--- config.mk ---
export PLATFORM = asap7
export DESIGN_NAME = ssd_scan_ctrl
export DESIGN_NICKNAME = d
export VERILOG_FILES = /design/src/rtl/ssd_scan_ctrl.sv
export SDC_FILE = /design/constraint.sdc
export NUM_CORES = 1
export LEC_CHECK = 0
export BUFFER_PORTS_ARGS = -buffer_cell BUFx2_ASAP7_75t_R
export CAP_MARGIN = 20
export CORE_UTILIZATION = 50
export CORNER = BC
export CTS_BUF_LIST = BUFx2_ASAP7_75t_R BUFx4_ASAP7_75t_R BUFx8_ASAP7_75t_R
export CTS_CLUSTER_SIZE = 12
export DETAILED_ROUTE_END_ITERATION = 6
export PLACE_DENSITY = 0.71
export SLEW_MARGIN = 40
export SYNTH_ARGS = -nofsm -noshare
export SYNTH_HDL_FRONTEND = slang
export SYNTH_SLANG_ARGS = --single-unit
--- constraint.sdc ---
# times in ps, capacitances in fF
create_clock -name clk -period 255 [get_ports clk]
set_input_delay 12.75 -clock clk [delete_from_list [all_inputs] [get_ports clk]]
set_output_delay 12.75 -clock clk [all_outputs]
set_load 2 [all_outputs]
--- src/rtl/ssd_scan_ctrl.sv ---
// ---------------------------------------------------------------------------
// ssd_scan_ctrl
//
// Drives a 4-digit multiplexed seven-segment display from the processor's
// 13-bit debug value. The value is sampled once per scan frame. A sequential
// double-dabble engine converts it to BCD at one bit per clock. The four
// digits are then time-multiplexed onto the shared segment bus, and leading
// zeros are blanked.
//
// Parameters
//   REFRESH_DIV  clock cycles each digit stays lit (must be >= 4)
//
// Ports
//   clk      in   system clock, rising-edge active
//   rst      in   asynchronous, active-low reset
//   ssd_val  in   13-bit unsigned value to display (0..8191)
//   anode    out  active-low one-hot digit enables, bit 0 = ones digit
//   seg      out  active-low segments {g,f,e,d,c,b,a}
//   bcd      out  last completed conversion {thousands,hundreds,tens,ones}
//   busy     out  high while the converter is shifting
// ---------------------------------------------------------------------------
module ssd_scan_ctrl #(
  parameter int REFRESH_DIV = 100000
) (
  input  logic        clk,
  input  logic        rst,
  input  logic [12:0] ssd_val,
  output logic [3:0]  anode,
  output logic [6:0]  seg,
  output logic [15:0] bcd,
  output logic        busy
);

  localparam int CNT_W = (REFRESH_DIV > 2) ? $clog2(REFRESH_DIV) : 1;
  localparam logic [CNT_W-1:0] CNT_LAST = CNT_W'(REFRESH_DIV - 1);

  typedef enum logic {
    IDLE,
    SHIFT
  } state_t;

  // Converter state
  state_t      state_q, state_d;
  logic [12:0] sreg_q, sreg_d;
  logic [15:0] acc_q, acc_d;
  logic [3:0]  cnt_q, cnt_d;
  logic [15:0] bcd_q, bcd_d;
  logic        start_pending_q, start_pending_d;

  // Scan state
  logic [CNT_W-1:0] refresh_q, refresh_d;
  logic [1:0]       digit_q, digit_d;

  // Registered display outputs
  logic [3:0] anode_q, anode_d;
  logic [6:0] seg_q, seg_d;

  // Helper signals
  logic        frame_tick;
  logic        trigger;
  logic [15:0] acc_adj;
  logic [28:0] shifted;
  logic [3:0]  nibble;
  logic        blank;

  // Double-dabble correction: any BCD nibble of 5 or more gets 3 added, so
  // the following left shift carries it correctly into the next decade.
  function automatic logic [3:0] add3(input logic [3:0] n);
    if (n >= 4'd5) begin
      return n + 4'd3;
    end
    return n;
  endfunction

  // Active-low segment patterns {g,f,e,d,c,b,a}. Codes above 9 cannot come
  // out of the converter and show as dark.
  function automatic logic [6:0] seg_decode(input logic [3:0] n);
    case (n)
      4'd0:    return 7'b1000000;
      4'd1:    return 7'b1111001;
      4'd2:    return 7'b0100100;
      4'd3:    return 7'b0110000;
      4'd4:    return 7'b0011001;
      4'd5:    return 7'b0010010;
      4'd6:    return 7'b0000010;
      4'd7:    return 7'b1111000;
      4'd8:    return 7'b0000000;
      4'd9:    return 7'b0010000;
      default: return 7'b1111111;
    endcase
  endfunction

  assign frame_tick = (refresh_q == CNT_LAST);

  // A new sample is taken once after reset. After that, one sample is taken
  // at the end of the last digit slot of every frame. A frame is at least
  // 16 cycles and a conversion takes 14, so the converter is always idle by
  // the time the next trigger arrives.
  assign trigger = start_pending_q ||
                   (frame_tick && (digit_q == 2'd3) && (state_q == IDLE));

  assign acc_adj = {add3(acc_q[15:12]), add3(acc_q[11:8]),
                    add3(acc_q[7:4]),   add3(acc_q[3:0])};

  // One double-dabble step: the corrected accumulator and the remaining
  // binary bits shift left together. The top accumulator bit falls off; it
  // is always zero for inputs up to 8191.
  assign shifted = {acc_adj, sreg_q} << 1;

  // Converter next-state logic. The visible bcd register is loaded only on
  // the final shift, so the display never shows a partial conversion.
  always_comb begin
    state_d         = state_q;
    sreg_d          = sreg_q;
    acc_d           = acc_q;
    cnt_d           = cnt_q;
    bcd_d           = bcd_q;
    start_pending_d = start_pending_q;

    case (state_q)
      IDLE: begin
        if (trigger) begin
          sreg_d          = ssd_val;
          acc_d           = 16'h0000;
          cnt_d           = 4'd13;
          start_pending_d = 1'b0;
          state_d         = SHIFT;
        end
      end
      SHIFT: begin
        acc_d  = shifted[28:13];
        sreg_d = shifted[12:0];
        cnt_d  = cnt_q - 4'd1;
        if (cnt_q == 4'd1) begin
          bcd_d   = shifted[28:13];
          state_d = IDLE;
        end
      end
      default: begin
        state_d = IDLE;
      end
    endcase
  end

  // Refresh counter and digit index. The digit advances on the counter's
  // terminal count and wraps from the thousands slot back to the ones slot.
  always_comb begin
    refresh_d = refresh_q + 1'b1;
    digit_d   = digit_q;
    if (frame_tick) begin
      refresh_d = '0;
      digit_d   = digit_q + 2'd1;
    end
  end

  // Digit select, leading-zero blanking and segment decode. The result is
  // registered, so the outputs trail digit_q and bcd_q by one cycle. A slot
  // is blanked only when it and every more significant nibble are zero, so
  // inner zeros such as the ones in 1005 stay lit. The ones digit is never
  // blanked.
  always_comb begin
    nibble  = 4'h0;
    blank   = 1'b0;
    anode_d = 4'b1111;
    seg_d   = 7'b1111111;

    case (digit_q)
      2'd0: begin
        nibble = bcd_q[3:0];
        blank  = 1'b0;
      end
      2'd1: begin
        nibble = bcd_q[7:4];
        blank  = (bcd_q[15:4] == 12'h000);
      end
      2'd2: begin
        nibble = bcd_q[11:8];
        blank  = (bcd_q[15:8] == 8'h00);
      end
      default: begin
        nibble = bcd_q[15:12];
        blank  = (bcd_q[15:12] == 4'h0);
      end
    endcase

    if (!blank) begin
      anode_d = ~(4'b0001 << digit_q);
      seg_d   = seg_decode(nibble);
    end
  end

  // All state registers. Reset blanks the display, clears the result and
  // arms start_pending, so a fresh sample is taken right after release.
  always_ff @(posedge clk or negedge rst) begin
    if (!rst) begin
      state_q         <= IDLE;
      sreg_q          <= 13'h0000;
      acc_q           <= 16'h0000;
      cnt_q           <= 4'd0;
      bcd_q           <= 16'h0000;
      start_pending_q <= 1'b1;
      refresh_q       <= '0;
      digit_q         <= 2'd0;
      anode_q         <= 4'b1111;
      seg_q           <= 7'b1111111;
    end else begin
      state_q         <= state_d;
      sreg_q          <= sreg_d;
      acc_q           <= acc_d;
      cnt_q           <= cnt_d;
      bcd_q           <= bcd_d;
      start_pending_q <= start_pending_d;
      refresh_q       <= refresh_d;
      digit_q         <= digit_d;
      anode_q         <= anode_d;
      seg_q           <= seg_d;
    end
  end

  assign anode = anode_q;
  assign seg   = seg_q;
  assign bcd   = bcd_q;
  assign busy  = (state_q == SHIFT);

endmodule
--- asap7_excerpts/config.mk ---
# Some lines of asap7/config.mk
# A value set with ?= is a default, which the design's own settings replace.
export DONT_USE_CELLS          = *x1p*_ASAP7* *xp*_ASAP7*
export DONT_USE_CELLS          += SDF* ICG*
export IO_PLACER_H             ?= M4
export IO_PLACER_V             ?= M5
export PLACE_DENSITY ?= 0.60
export MIN_ROUTING_LAYER       ?= M2
export MIN_CLK_ROUTING_LAYER   ?= M4
export MAX_ROUTING_LAYER       ?= M7
--- asap7_excerpts/tech.lef ---
# Some lines of asap7/lef/asap7_tech_1x_201209.lef
LAYER M1
  TYPE ROUTING ;
  DIRECTION VERTICAL ;
  PITCH 0.036 ;
  WIDTH 0.018 ;
END M1
LAYER M2
  TYPE ROUTING ;
  DIRECTION HORIZONTAL ;
  WIDTH 0.018 ;
  PITCH 0.045 0.036 ;
END M2
LAYER M3
  TYPE ROUTING ;
  DIRECTION VERTICAL ;
  PITCH 0.036 ;
  WIDTH 0.018 ;
END M3
LAYER M4
  TYPE ROUTING ;
  DIRECTION HORIZONTAL ;
  PITCH 0.048 ;
  WIDTH 0.024 ;
END M4
LAYER M5
  TYPE ROUTING ;
  DIRECTION VERTICAL ;
  PITCH 0.048 ;
  WIDTH 0.024 ;
END M5
LAYER M6
  TYPE ROUTING ;
  DIRECTION HORIZONTAL ;
  PITCH 0.064 ;
  WIDTH 0.032 ;
END M6
LAYER M7
  TYPE ROUTING ;
  DIRECTION VERTICAL ;
  PITCH 0.064 ;
  WIDTH 0.032 ;
  TYPE ROUTING ;
  DIRECTION VERTICAL ;
END M7
# Some lines of asap7/lef/asap7sc7p5t_28_R_1x_220121a.lef
SITE asap7sc7p5t
  CLASS CORE ;
  SIZE 0.054 BY 0.270 ;
END asap7sc7p5t
--- asap7_excerpts/setRC.tcl ---
# Some lines of asap7/setRC.tcl
# kohm/um and fF/um, for estimates until the routed wires are extracted.
set_layer_rc -layer M2 -resistance 4.62311E-02 -capacitance 1.84542E-01
set_layer_rc -layer M3 -resistance 3.63251E-02 -capacitance 1.53955E-01
set_layer_rc -layer M4 -resistance 2.03083E-02 -capacitance 1.89434E-01
set_layer_rc -layer M5 -resistance 1.93005E-02 -capacitance 1.71593E-01
set_layer_rc -layer M6 -resistance 1.18619E-02 -capacitance 1.76146E-01
set_layer_rc -layer M7 -resistance 1.25311E-02 -capacitance 1.47030E-01
set_wire_rc -signal -resistance 3.23151E-02 -capacitance 1.73323E-01
set_wire_rc -clock -resistance 5.13971E-02 -capacitance 1.44549E-01
--- asap7_excerpts/cells.lib ---
/* Parts of the Liberty data used for synthesis and timing (excerpt, values as in the source).
   Cells: for some kinds of gate, the type with the most instances after synthesis of run 1. Some
   cells of the worst setup path after synthesis of run 1 are included. Delay tables are given for
   some arcs of that path, cut to the rows and columns near its slews and loads. Further tables are
   examples, with their first few index points only. All files have the units and conditions of the
   first. Everything else is left out. */
/* asap7/lib/NLDM/asap7sc7p5t_AO_RVT_FF_nldm_211120.lib.gz */
library (asap7sc7p5t_AO_RVT_FF_nldm_211120) {
  delay_model : table_lookup;
  capacitive_load_unit (1,ff);
  leakage_power_unit : "1pW";
  time_unit : "1ps";
  voltage_unit : "1V";
  nom_temperature : 0;
  nom_voltage : 0.77;
  operating_conditions (PVT_0P77V_0C) {
    process : 1;
    temperature : 0;
    voltage : 0.77;
  }
  cell (AO21x1_ASAP7_75t_R) {
    area : 0.08748;
    leakage_power () {
      value : 82.0151;
    }
    pin (Y) {
      direction : output;
      function : "(A1 * A2) + (B)";
    }
    pin (A1) {
      direction : input;
      capacitance : 0.620008;
    }
    pin (A2) {
      direction : input;
      capacitance : 0.634173;
    }
    pin (B) {
      direction : input;
      capacitance : 0.634463;
    }
  }
}
/* asap7/lib/NLDM/asap7sc7p5t_INVBUF_RVT_FF_nldm_220122.lib.gz */
library (asap7sc7p5t_INVBUF_RVT_FF_nldm_211120) {
  lu_table_template (delay_template_7x7_x1) {
    variable_1 : input_net_transition;
    variable_2 : total_output_net_capacitance;
  }
  power_lut_template (power_template_7x7_x1) {
    variable_1 : input_transition_time;
    variable_2 : total_output_net_capacitance;
  }
  cell (BUFx6f_ASAP7_75t_R) {
    area : 0.1458;
    pin (Y) {
      direction : output;
      function : "A";
      timing () {
        related_pin : "A";
        timing_sense : positive_unate;
        timing_type : combinational;
        cell_fall (delay_template_7x7_x1) {
          index_1 ("10, 20");
          index_2 ("5.76, 11.52");
          values ( \
            "14.9841, 17.745", \
            "18.0847, 20.795" \
          );
        }
      }
    }
    pin (A) {
      direction : input;
      capacitance : 1.33316;
    }
  }
  cell (INVx1_ASAP7_75t_R) {
    area : 0.04374;
    leakage_power () {
      value : 32.6162;
    }
    pin (Y) {
      direction : output;
      function : "!A";
      internal_power () {
        related_pin : "A";
        rise_power (power_template_7x7_x1) {
          index_1 ("5, 10, 20");
          index_2 ("0.72, 1.44, 2.88");
          values ( \
            "0.156114, 0.160783, 0.164614", \
            "0.150311, 0.153121, 0.155965", \
            "0.152338, 0.153436, 0.154352" \
          );
        }
      }
    }
    pin (A) {
      direction : input;
      capacitance : 0.683716;
    }
  }
}
/* asap7/lib/NLDM/asap7sc7p5t_SIMPLE_RVT_FF_nldm_211120.lib.gz */
library (asap7sc7p5t_SIMPLE_RVT_FF_nldm_250407) {
  lu_table_template (delay_template_7x7) {
    variable_1 : input_net_transition;
    variable_2 : total_output_net_capacitance;
  }
  cell (AND2x2_ASAP7_75t_R) {
    area : 0.08748;
    pin (Y) {
      direction : output;
      function : "(A * B)";
      timing () {
        related_pin : "A";
        timing_sense : positive_unate;
        timing_type : combinational;
        cell_rise (delay_template_7x7) {
          index_1 ("5, 10");
          index_2 ("1.44, 2.88");
          values ( \
            "14.6598, 17.17", \
            "15.6383, 18.1461" \
          );
        }
      }
    }
    pin (A) {
      direction : input;
      capacitance : 0.565527;
    }
    pin (B) {
      direction : input;
      capacitance : 0.577011;
    }
  }
  cell (NAND2x1_ASAP7_75t_R) {
    area : 0.08748;
    cell_leakage_power : 73.0228;
    leakage_power () {
      value : 73.0228;
    }
    pin (Y) {
      direction : output;
      function : "(!A) + (!B)";
    }
    pin (A) {
      direction : input;
      capacitance : 1.07898;
    }
    pin (B) {
      direction : input;
      capacitance : 1.08055;
    }
  }
  cell (NOR2x1_ASAP7_75t_R) {
    area : 0.08748;
    cell_leakage_power : 45.8729;
    leakage_power () {
      value : 45.8729;
    }
    pin (Y) {
      direction : output;
      function : "(!A * !B)";
    }
    pin (A) {
      direction : input;
      capacitance : 1.08944;
    }
    pin (B) {
      direction : input;
      capacitance : 1.10419;
    }
  }
  cell (OR4x2_ASAP7_75t_R) {
    area : 0.11664;
    pin (Y) {
      direction : output;
      function : "(A) + (B) + (C) + (D)";
      timing () {
        related_pin : "D";
        timing_sense : positive_unate;
        timing_type : combinational;
        cell_fall (delay_template_7x7) {
          index_1 ("10, 20, 40");
          index_2 ("1.44, 2.88");
          values ( \
            "32.4115, 35.6892", \
            "33.878, 37.1541", \
            "36.5125, 39.7872" \
          );
        }
      }
    }
    pin (A) {
      direction : input;
      capacitance : 0.656953;
    }
    pin (B) {
      direction : input;
      capacitance : 0.61397;
    }
    pin (C) {
      direction : input;
      capacitance : 0.611683;
    }
    pin (D) {
      direction : input;
      capacitance : 0.629715;
    }
  }
  cell (XOR2x2_ASAP7_75t_R) {
    area : 0.16038;
    pin (Y) {
      direction : output;
      function : "(A * !B) + (!A * B)";
      timing () {
        related_pin : "B";
        timing_sense : non_unate;
        timing_type : combinational;
        cell_rise (delay_template_7x7) {
          index_1 ("5, 10, 20");
          index_2 ("1.44, 2.88");
          values ( \
            "23.7563, 26.3745", \
            "25.3921, 28.0178", \
            "28.3523, 30.9757" \
          );
        }
      }
    }
    pin (A) {
      direction : input;
      capacitance : 0.995826;
    }
    pin (B) {
      direction : input;
      capacitance : 1.08174;
    }
  }
}
/* asap7/lib/NLDM/asap7sc7p5t_SEQ_RVT_FF_nldm_220123.lib */
library (asap7sc7p5t_SEQ_RVT_FF_nldm_220123) {
  power_lut_template (passive_power_template_7x1) {
    variable_1 : input_transition_time;
  }
  cell (DFFASRHQNx1_ASAP7_75t_R) {
    area : 0.37908;
    leakage_power () {
      value : 190.671;
    }
    pin (QN) {
      direction : output;
      function : "IQN";
    }
    pin (CLK) {
      direction : input;
      capacitance : 0.503152;
      internal_power () {
        when : "(!D * !RESETN * !SETN * !QN)";
        rise_power (passive_power_template_7x1) {
          index_1 ("5, 10, 20");
          values ( \
            "0.3345, 0.32966, 0.324972" \
          );
        }
      }
    }
    pin (D) {
      direction : input;
      capacitance : 0.623429;
    }
    pin (RESETN) {
      direction : input;
      capacitance : 0.802909;
    }
    pin (SETN) {
      direction : input;
      capacitance : 1.16446;
    }
    ff (IQN,IQNN) {
      clear : "!SETN";
      clocked_on : "CLK";
      next_state : "!D";
      preset : "!RESETN";
    }
  }
}
# Word-level counts from Yosys, hierarchy flattened
# Memory sizes are Yosys's and may differ from the RTL's.
# Index checks and enable logic that the tools add are counted.
# Widths: inputs -> output; s select.
# classes
add_sub_neg,7
muxes,26
reduce_logical,9
eq_ne,6
shifts,1
n_lt_le_gt_ge,4
bitwise,2
# ops
op,count
$mux 4,8
$pmux 16 s2,1
$pmux 13 s2,1
$add 17x1->17 const B,1
$eq 17x17->1 const B,1
$mux 17,1
$ge 4x3->1 const B,4
$mux 16,1
$mux 13,1
$add 4x2->4 const B,3
$logic_not 12->1,1
$pmux 4 s3,1
$logic_not 8->1,1
$pmux 4 s2,1
$mux 7,1
$mux 1,6
$mux 3,2
$eq 2x2->1 const B,2
$eq 4x1->1 const B,1
$logic_not 4->1,1
$not 4->4,1
$reduce_and 2->1,2
$shl 1x2->4 const A,1
$sub 4x1->4 const B,1
10 further kinds,11
# word_totals
rom_bits,112
wordCells,66
reg_bits,81
output_inout_bits,28
inputBits,15
mem_count,1
# mem_list
name,words,width,read_ports,rd_ports_with_merged_regs,wr,line,text
(no name shown),16,7,1,0,0,78,case (n)

# Longest topological paths before layout
# Gate-level depths: netlist of run 1.
# logic_depth
word_depth,6
ltp_mapped,8
ltp_nobuf,5

# Worst setup path after synthesis of run 1
# OpenSTA, ideal clock, no wires.
# synth_timing
path_kind,register -> register
from,register refresh_q[0]
to,register refresh_q[15]
setup_slack_ps,18.7
setup_ps,14.6
t_arrival_ps,221.7
t_required_ps,240.4
stages_incl_launch_ff,7
path_buffers,1
synth_period_minus_slack_ps,236.3
path_cell_list,DFFASRHQNx1 -> OR5x1 -> BUFx6f -> OR5x1 -> OR4x2 -> XOR2x2 -> AND2x2
# synth_between
elab_chain_len,2
word_cells_on_any_way,3
classes_between,add/sub: 1; eq/ne: 1; mux: 1
# synth_lines
element,line,text
from (decl),51,"logic [CNT_W-1:0] refresh_q, refresh_d;"
from (signal assigned),213,refresh_q <= refresh_d;
$add 17x1->17 / $eq 17x17->1 (equally long branches),"148, 93",
$mux 17 (*),150,if (frame_tick) begin
via refresh_d[15],51,
# The timed path passes the listed nets; every way through them passes the cells marked *.
# A chain may end at the register's enable or synchronous reset.

# Worst setup path after layout of run 1
# layout_timing
from,register refresh_q[1]
to,register sreg_q[0]
# layout_between
elab_chain_len,5
# layout_lines
element,line,text
$eq 17x17->1,93,assign frame_tick = (refresh_q == CNT_LAST);
$logic_and 1x1->1 (2 in series),100,(frame_tick && (digit_q == 2'd3) && (state_q == IDLE));
$logic_or 1x1->1,99,assign trigger = start_pending_q ||
$ne 2x2->1 (no source line),--,
to (signal assigned),208,sreg_q <= sreg_d;
to (decl),44,"logic [12:0] sreg_q, sreg_d;"
# No other way between the ends.

# The excerpt's cells in the synthesized netlist of run 1
# synth_cell_usage
cell_type,count,total_area_um2
DFFASRHQNx1,81,30.705
INVx1,63,2.756
AO21x1,29,2.537
NAND2x1,24,2.100
NOR2x1,19,1.662
AND2x2,15,1.312
XOR2x2,8,1.283
BUFx6f,1,0.146
OR4x2,1,0.117
types not in the excerpt (24),162,18.925
all cells,403,61.542

# Cell delays on the worst setup path before layout of run 1
# OpenSTA, ideal clock, no wires.
# synth_launch
path_kind,register -> register
launch_clock_arrival_ps,0.0
# synth_path_arcs
cell_type,arc,edges,in_slew_ps,fanout,output_load_fF,cell_delay_ps
DFFASRHQNx1,CLK -> QN,rise -> fall,0.0,5,3.98,48.9
OR5x1,E -> Y,fall -> fall,32.0,1,1.33,37.9
BUFx6f,A -> Y,fall -> fall,14.8,9,6.76,17.0
OR5x1,D -> Y,fall -> fall,9.3,4,3.29,41.4
OR4x2,D -> Y,fall -> fall,24.8,3,2.75,37.5
XOR2x2,B -> Y,fall -> rise,15.7,1,0.57,25.5
AND2x2,A -> Y,rise -> rise,6.7,1,0.62,13.6
# synth_capture
t_arrival_ps,221.7
t_required_ps,240.4
setup_slack_ps,18.7

==> results.ini, run 1 <==
[drt]
wl_m2_um=402
detail-route-antenna-nets=0
post-route-drc-count=0
wire_per_inst_um=1.64
drt_iter0_markers=88
viasPerCell=6.51
first_pass_iters=3
wl_m4_um=81
wl_um=1060
wl_m3_um=536
vias=4200

[synthesis]
synth_compound_area_share_pct=22.7
ys_types=33
yosys.area.top_type=DFFASRHQNx1
synth.most_common_cell=DFFASRHQNx1
yosys-top-cells-area=DFFASRHQNx1 (50%), INVx1 (4.5%), AO21x1 (4.1%)
ys_ff_latch=81
ys.flop_type=DFFASRHQNx1
synthTopCellsByCount=DFFASRHQNx1 (81), INVx1 (63), AO21x1 (29)
synthCells=403
synthAdderAreaFrac_pct=0
synth-simple-area-share_pct=15.8
synth-xor-area-share_pct=4.69
syn-cell-area_um2=61.5
synth_comb_area_leader=compound AO/OA/AOI/OAI gates
syn_avg_cell_area_um2=0.153
yosys_warnings=1
yosysTopAreaCellShare_pct=49.9
ys_seq_area_share_pct=49.9
ys_async_sr_fraction_pct=100

[timing]
fmax_mhz=4170
fin_skew_ps=2.70
period_minus_slack_ps=240
finalHoldViolCount=0
worst_slew_pin_slew_ps=84.1
max-slew-margin-rel_pct=73.7
setup_tns_ps=0
setup_viol=0
period_share_pct=94.0
grt_setup_unrepaired=false
holdWs_ps=2.05
slew_viol_final=0

[clocking]
cts_tree=done
clock_path_buffers=2
htreeDepth=3
post-cts-setup-buffers=0
clkSinkCount=81
numCtsBuffers=9
insertion_delay_ps=47
root_buffer=BUFx4
cts.clk_slew.worst_paths_ps=17

[final_layout]
drive_above_1_share_pct=31.7
diodes=0
nNetsFinal=579
area_growth_pct=20.3

[pwr]
leakage_uw=0.0382
power.density_mw_per_mm2=7780
ir_drop_uv=3550

[die]
die_y_um=13.1
initial_utilization_pct=51.7
chipWidth_um=13.1
row_count=40
dieArea_um2=171
core-area_um2=119
ioPinCount=43

[worst_setup_path]
critPathRequiredTime_ps=290
r2r_slack_ps=15
worstSetupPathType=flip-flop to flip-flop
end_kind=flip-flop
reg2reg_depth=6
start_kind=flip-flop
arrival_ps=275
critPathMaxFanout=16
r2r-start=refresh_q[1]
rr_endpoint=sreg_q[0]

[hold_path]
whs_endpoint=sreg_q[11]
hp-start=ssd_val[11]
hold_depth=4
hold_class=input port to flip-flop

[global_route]
overflow=0
track_usage_pct=8.07
grt_pass1_vias=3987
grt_max_degree=32
grt_pass1_wl_um=1800

[placement]
routabilityCongestion=0.542
portBuffers=42
hpwl_um=759

[flow_run]
max-cap-violations=0

[status]
status=complete, no violations

==> power breakdown <==
| part | internal (uW) | switching, uW | leakage (uW) | total, uW |
|---|---|---|---|---|
| registers | 270 | 0 | 0.00827 | 270 |
| clock network | 121 | 148 | 0.00102 | 269 |
| logic | 13.2 | 24.8 | 0.0289 | 38.0 |
| total | 404 | 173 | 0.0382 | 576 |
==> cell type report <==
class	instances	area, um2
tie cells	81	3.54
fillers	631	44.9
inverters	63	2.76
repair buffers	88	6.77
well taps	80	2.33
flip-flops and latches	81	30.7
multi-input cells	240	26.6
clock buffers	11	1.27
clock inverters	1	0.0583
==> cell usage in the layout, fill, tap and decap left out, types with 2 or more instances in the layout <==
| master | netlist | routed |
|---|---|---|
| XNOR2x2 | 10 | 10 |
| BUFx3 | 2 | 9 |
| AND2x2 | 15 | 15 |
| OR3x1 | 10 | 10 |
| AND3x1 | 5 | 5 |
| NAND2x1 | 24 | 24 |
| AO211x2 | 6 | 6 |
| OAI21x1 | 8 | 8 |
| BUFx6f | 1 | 3 |
| OR2x2 | 10 | 10 |
| OR3x4 | 3 | 3 |
| AO21x1 | 29 | 29 |
| OA21x2 | 15 | 15 |
| AO32x1 | 15 | 15 |
| BUFx8 | 0 | 2 |
| OR5x1 | 5 | 5 |
| INVx1 | 63 | 63 |
| OA211x2 | 8 | 8 |
| AND4x1 | 4 | 4 |
| NOR2x1 | 19 | 19 |
| AOI21x1 | 14 | 14 |
| BUFx4 | 0 | 9 |
| TIEHIx1 | 1 | 81 |
| OR4x1 | 7 | 7 |
| DFFASRHQNx1 | 81 | 81 |
| AOI211x1 | 4 | 4 |
| OAI22x1 | 15 | 15 |
| XOR2x2 | 8 | 8 |
| BUFx2 | 15 | 76 |
==> worst max path at each step <==
stage	slack, ps	start	endpoint
after floorplan	19	refresh_q[0]	refresh_q[15]
after global placement	34	refresh_q[1]	sreg_q[0]
after detailed placement	32	refresh_q[1]	sreg_q[0]
after CTS	17	refresh_q[1]	sreg_q[0]
after global routing	9	refresh_q[1]	sreg_q[0]
final	15	refresh_q[1]	sreg_q[0]
==> flip-flops by register name, indices dropped and copies added (netlist names) <==
signal	count
seg	7
refresh_q	17
anode	4
start_pending_q	1
bcd	16
sreg_q	13
acc_q	16
busy	1
cnt_q	4
digit_q	2
==> what timing repair did <==
| item | 4_1_cts | 5_1_grt |
|---|---|---|
| gates resized for setup | 0 | 0 |
| hold buffers | 30 | 4 |
| endpoints found under the setup margin | 0 | 0 |
| endpoints found under the hold margin | 31 | 4 |
==> metrics by stage <==
step | cells | total power, uW | utilization [%] | cell area [um2] | setup slack [ps]
after floorplan | 483 | 288 | - | 65.0 | 18.7
after global placement | 599 | 304 | 59.0 | 70.2 | 33.8
after detailed placement | 599 | 304 | 59.0 | 70.2 | 31.8
after CTS | 641 | 580 | 62.0 | 73.8 | 17.4
after global routing | 645 | 597 | 62.2 | 74.1 | 9.48
final | 645 | 576 | 62.2 | 74.1 | 15.3
==> cell families after synthesis <==
kind of cell,count (synthesis)
XOR/XNOR,18
flip-flops,81
buffers and inverters,81
other,1
AO/OA/AOI/OAI,117
AND/OR/NAND/NOR,105
==> layer usage <==
metal	track usage, %	vias to the layer above	part of all wire (%)
M3	16.7	209	51
M1	-	1610	-
M7	0	-	0
M6	0	0	0
M4	2.16	36	7.7
M5	2.69	0	3.4
M2	18.2	2345	38
==> critical path, stage by stage (launching register included) <==
cell and delay [ps]:
DFFASRHQNx1 53, OR5x1 38, BUFx3 21, OR5x1 30
AOI21x1 40, AO32x1 31, BUFx2 14
(Power assumes the default switching activity.)
==> inputs of run 2 (changes only) <==
==> constraint.sdc (replaced) <==
# times in ps, capacitances in fF
create_clock -name clk -period 270 [get_ports clk]
set_input_delay 13.5 -clock clk [delete_from_list [all_inputs] [get_ports clk]]
set_output_delay 13.5 -clock clk [all_outputs]
set_load 2 [all_outputs]
==> run 2 against run 1 <==
Die area unchanged; total power rose by 2.0%; clock skew grew 0.40 ps; wire length is 0.28% higher.
==> results.ini, run 2 (synthesized netlist as in run 1, its figures left out) <==
[status]
status=complete, no violations

[worst_setup_path]
arrival_ps=274  ; about the same
critPathMaxFanout=6  ; -10
critPathRequiredTime_ps=304  ; +14 ps
start_kind=flip-flop
worstSetupPathType=flip-flop to flip-flop
end_kind=flip-flop

[global_route]
grt_max_degree=38  ; +19%
track_usage_pct=8.07  ; about the same
grt_pass1_vias=4033  ; +1.2%
grt_pass1_wl_um=1790  ; -0.22%
overflow=0  ; unchanged

[final_layout]
drive_above_1_share_pct=31.7  ; unchanged
diodes=0  ; unchanged
largest-register=refresh_q
mostFrequentLayoutCells=DFFASRHQNx1 (81), TIEHIx1 (81), BUFx2 (74)
area_growth_pct=20.3  ; unchanged
nNetsFinal=575  ; -0.69%
largest_reg_flops=17  ; unchanged

[timing]
fin_ws_ps=30.0  ; +14.7 ps
period_minus_slack_ps=240  ; +0.279 ps
finalHoldViolCount=0  ; unchanged
fin_skew_ps=3.09  ; +0.396 ps
max-slew-margin-rel_pct=56.0  ; -18 points
slew_viol_final=0  ; unchanged
setup_viol=0  ; unchanged
worst_slew_pin_slew_ps=141  ; +56.7 ps
period_share_pct=88.9  ; -5.1 points
grt_setup_unrepaired=false
setup_tns_ps=0  ; unchanged
fmax_mhz=4170  ; -0.12%

[die]
initial_utilization_pct=51.7  ; unchanged
chipWidth_um=13.1  ; unchanged
core-area_um2=119  ; unchanged
dieArea_um2=171  ; unchanged
ioPinCount=43  ; unchanged
row_count=40  ; unchanged
die_y_um=13.1  ; unchanged

[drt]
post-route-drc-count=0  ; unchanged
viasPerCell=6.48  ; -0.45%
detail-route-antenna-nets=0  ; unchanged
drt_iter0_markers=125  ; +42%
wl_um=1060  ; +0.28%
wire_per_inst_um=1.64  ; +0.28%
first_pass_iters=4  ; +1
vias=4181  ; -0.45%

[clocking]
post-cts-setup-buffers=0  ; unchanged
cts_resized=0  ; unchanged
cts.clk_slew.worst_paths_ps=18  ; about the same
cts_tree=done
insertion_delay_ps=47  ; about the same
clock_path_buffers=2  ; unchanged
hold_buffers=29  ; -3.3%
numCtsBuffers=9  ; unchanged
clkSinkCount=81  ; unchanged
root_buffer=BUFx4
htreeDepth=3  ; unchanged

[placement]
portBuffers=42  ; unchanged
dpl_worst_slack_ps=33.1  ; +1.37 ps
routabilityCongestion=0.529  ; -2.4%
hpwl_um=774  ; +1.9%

[hold_path]
hold_class=input port to asynchronous set/reset pin

[pwr]
leakage_uw=0.0381  ; -0.27%
power.density_mw_per_mm2=7940  ; +2.0%
ir_drop_uv=3630  ; +2.0%

[flow_run]
max-cap-violations=0  ; unchanged

run 2: path summary, 6_finish.rpt:
check / start / to / slack, ps / depth (start not counted)
worst max-delay path: refresh_q[0] / refresh_q[15] / 30 / 5
worst min-delay path: rst / refresh_q[13] / 0.5 / 2
worst max register to register: refresh_q[0] / refresh_q[15] / 30 / 5
worst min register to register: start_pending_q / start_pending_q / 43 / 1
max in group asynchronous: rst / bcd[2] / 185 / 3
min in group clk: ssd_val[11] / sreg_q[11] / 1 / 4
run 2: cell type report:
class                           count  area, um2
Tie cell                           81       3.54
Fill cell                         630       44.9
Clock buffer                       14       1.69
Clock inverter                      2      0.117
Timing Repair Buffer               84       6.28
Tap cell                           80       2.33
Inverter                           63       2.76
Sequential cell                    81       30.7
Multi-Input combinational cell    240       26.6
run 2: metrics by stage:
| stage | cell area, um2 | utilization [%] | instances | hold WS (ps) | total power, uW |
|---|---|---|---|---|---|
| detailed placement | 70.0 | 58.8 | 598 | 27.6 | 287 |
| global placement | 70.0 | 58.8 | 598 | 27.2 | 287 |
| finish | 74.1 | 62.2 | 645 | 0.451 | 588 |
| floorplan | 65.0 | - | 483 | -12.3 | 272 |
| CTS | 73.9 | 62.1 | 643 | 0.107 | 592 |
| global route | 74.1 | 62.2 | 645 | 0.174 | 607 |
run 2: critical path, cell delays in order, from the launching register on:
cell         delay (ps)
DFFASRHQNx1          56
OR5x1                48
OR5x1                45
OR4x2                38
XOR2x2               26
AND2x2               14
run 2: power by group:
group	switching, uW	total [uW]	internal (uW)
Clock	146	299	153
Sequential	0	255	255
Combinational	23.0	34.2	11.2
run 2: layer usage:
metal / part of all wire, % / global-route usage (%) / routed length, um / vias up
M7: 0 / 0 / 0 / -
M6: 0 / 0 / 0 / 0
M5: 3.9 / 3.20 / 41 / 0
M4: 8.4 / 1.78 / 89 / 40
M3: 53 / 17.0 / 556 / 222
M2: 35 / 17.6 / 371 / 2313
M1: - / - / - / 1606
==> inputs of run 3 (changes only) <==
--- a/config.mk
+++ b/config.mk
@@ -9,7 +9,7 @@
 export CAP_MARGIN = 20
 export CORE_UTILIZATION = 50
 export CORNER = BC
-export CTS_BUF_LIST = BUFx2_ASAP7_75t_R BUFx4_ASAP7_75t_R BUFx8_ASAP7_75t_R
+export CTS_BUF_LIST = BUFx8_ASAP7_75t_R
 export CTS_CLUSTER_SIZE = 12
 export DETAILED_ROUTE_END_ITERATION = 6
 export PLACE_DENSITY = 0.71
==> run 3 against run 2 <==
Fmax decreased by 0.44%; design area increased by 0.45%; final cell count decreased by 0.62%; critical path type unchanged; critical path depth unchanged; via count decreased by 0.14%; utilization increased by 0.28 points; die area unchanged; largest power group unchanged; flip-flop and latch count unchanged.
==> results.ini, run 3 (synthesized netlist as in run 1, its figures left out) <==
[drt]
wl_m2_um=382  ; +3.0%
first_pass_iters=2  ; -2
wire_per_inst_um=1.65  ; +0.24%
detail-route-antenna-nets=0  ; unchanged
wl_m4_um=81  ; -9.0%
wl_m3_um=551  ; -0.90%
post-route-drc-count=0  ; unchanged
vias=4175  ; -0.14%
viasPerCell=6.51  ; +0.48%
drt_iter0_markers=124  ; -0.80%
wl_um=1060  ; -0.38%

[hold_path]
hold_class=input port to asynchronous set/reset pin

[worst_setup_path]
r2r-start=refresh_q[0]
rr_endpoint=refresh_q[15]
critPathRequiredTime_ps=297  ; -8 ps
worstSetupPathType=flip-flop to flip-flop
critPathMaxFanout=6  ; unchanged
arrival_ps=268  ; -7 ps
end_kind=flip-flop
startpoint=refresh_q[0]
reg2reg_depth=5  ; unchanged
r2r_slack_ps=29  ; about the same
crit_end=refresh_q[15]
start_kind=flip-flop

[final_layout]
area_growth_pct=20.9
largest-register=refresh_q
diodes=0  ; unchanged
mostFrequentLayoutCells=DFFASRHQNx1 (81), TIEHIx1 (81), BUFx2 (69)
finalNonFillerCells=641  ; -0.62%
ff_latch_area_um2=30.7  ; unchanged
n_fill_cell=628  ; -0.32%
drive_above_1_share_pct=31.0  ; -0.67 points
multiInputGateArea_um2=26.6  ; unchanged
nNetsFinal=571  ; -0.70%
largest_reg_flops=17  ; unchanged

[timing]
finalHoldViolCount=0  ; unchanged
setup_viol=0  ; unchanged
setup_tns_ps=0  ; unchanged
fin_skew_ps=2.99  ; -0.107 ps
period_minus_slack_ps=241  ; +1.07 ps
period_share_pct=89.3  ; +0.40 points
slew_viol_final=0  ; unchanged
worst_slew_pin_slew_ps=139  ; -1.56 ps
fin_ws_ps=28.9  ; -1.07 ps
max-slew-margin-rel_pct=56.5  ; +0.49 points
fmax_mhz=4150  ; -0.44%
grt_setup_unrepaired=false
holdWs_ps=6.19  ; +5.74 ps

[die]
initial_utilization_pct=51.7  ; unchanged
die_y_um=13.1  ; unchanged
ioPinCount=43  ; unchanged
row_count=40  ; unchanged
core-area_um2=119  ; unchanged
dieArea_um2=171  ; unchanged
chipWidth_um=13.1  ; unchanged

[clocking]
numCtsBuffers=9  ; unchanged
htreeDepth=3  ; unchanged
root_buffer=BUFx8
cts.clk_slew.worst_paths_ps=14  ; -4 ps
insertion_delay_ps=41  ; -6 ps
clkSinkCount=81  ; unchanged
post-cts-setup-buffers=0  ; unchanged
hold_buffers=27  ; -6.9%
clock_path_buffers=2  ; unchanged
cts_resized=0  ; unchanged
cts_tree=done

[global_route]
grt_max_degree=38  ; unchanged
grt_pass1_vias=3995  ; -0.94%
track_usage_pct=8.09  ; +0.017 points
grt_pass1_wl_um=1790  ; -0.17%
overflow=0  ; unchanged

[pwr]
leakage_uw=0.0385  ; +1.1%
ir_drop_uv=4520  ; +25%
fin_total_pwr_uw=663  ; +13%
power.density_mw_per_mm2=8910  ; +12%

[placement]
placedCellCount=598  ; unchanged
hpwl_um=774  ; unchanged
portBuffers=42  ; unchanged
routabilityCongestion=0.529  ; unchanged
dpl_worst_slack_ps=33.1  ; unchanged

[flow_run]
max-cap-violations=0  ; unchanged

[status]
status=complete, no violations

-- run 3: worst min path at each step --
| stage | depth (start not counted) | to | from |
|---|---|---|---|
| 2_1_floorplan | 0 | anode[0] | rst |
| 3_3_place_gp | 2 | sreg_q[0] | ssd_val[0] |
| 3_5_place_dp | 2 | sreg_q[0] | ssd_val[0] |
| 4_1_cts | 4 | sreg_q[0] | ssd_val[0] |
| 5_1_grt | 4 | sreg_q[0] | ssd_val[0] |
| 6_report | 2 | refresh_q[13] | rst |
-- run 3: stage by stage --
stage	utilization [%]	instance area, um2
2_1_floorplan	-	65.0
3_3_place_gp	58.8	70.0
3_5_place_dp	58.8	70.0
4_1_cts	62.5	74.4
5_1_grt	62.5	74.4
6_report	62.5	74.4
-- run 3: layer usage --
layer  share of wire [%]  GRT usage (%)  vias up
M1                     -              -     1598
M2                    36           17.8     2338
M3                    52           16.9      200
M4                   7.7           1.78       39
M5                   3.8           3.20        0
M6                     0              0        0
M7                     0              0        -
-- run 3: final cells by class --
class                   count  share of cell area [%]
tie cells                  81                    4.76
clock buffers              13                    3.06
multi-input cells         240                    35.8
inverters                  63                    3.70
clock inverters             3                   0.216
well taps                  80                    3.14
repair buffers             80                    8.06
flip-flops and latches     81                    41.3
-- run 3: critical path, cell delays in order (launching register included) --
cell,delay (ps)
DFFASRHQNx1,55
OR5x1,48
OR5x1,45
OR4x2,38
XOR2x2,26
AND2x2,14
-- run 3: report_power, final --
| group | leakage (uW) | internal [uW] | switching (uW) |
|---|---|---|---|
| Clock | 0.00206 | 220 | 153 |
| Combinational | 0.0282 | 10.8 | 22.8 |
| Sequential | 0.00827 | 256 | 0 |
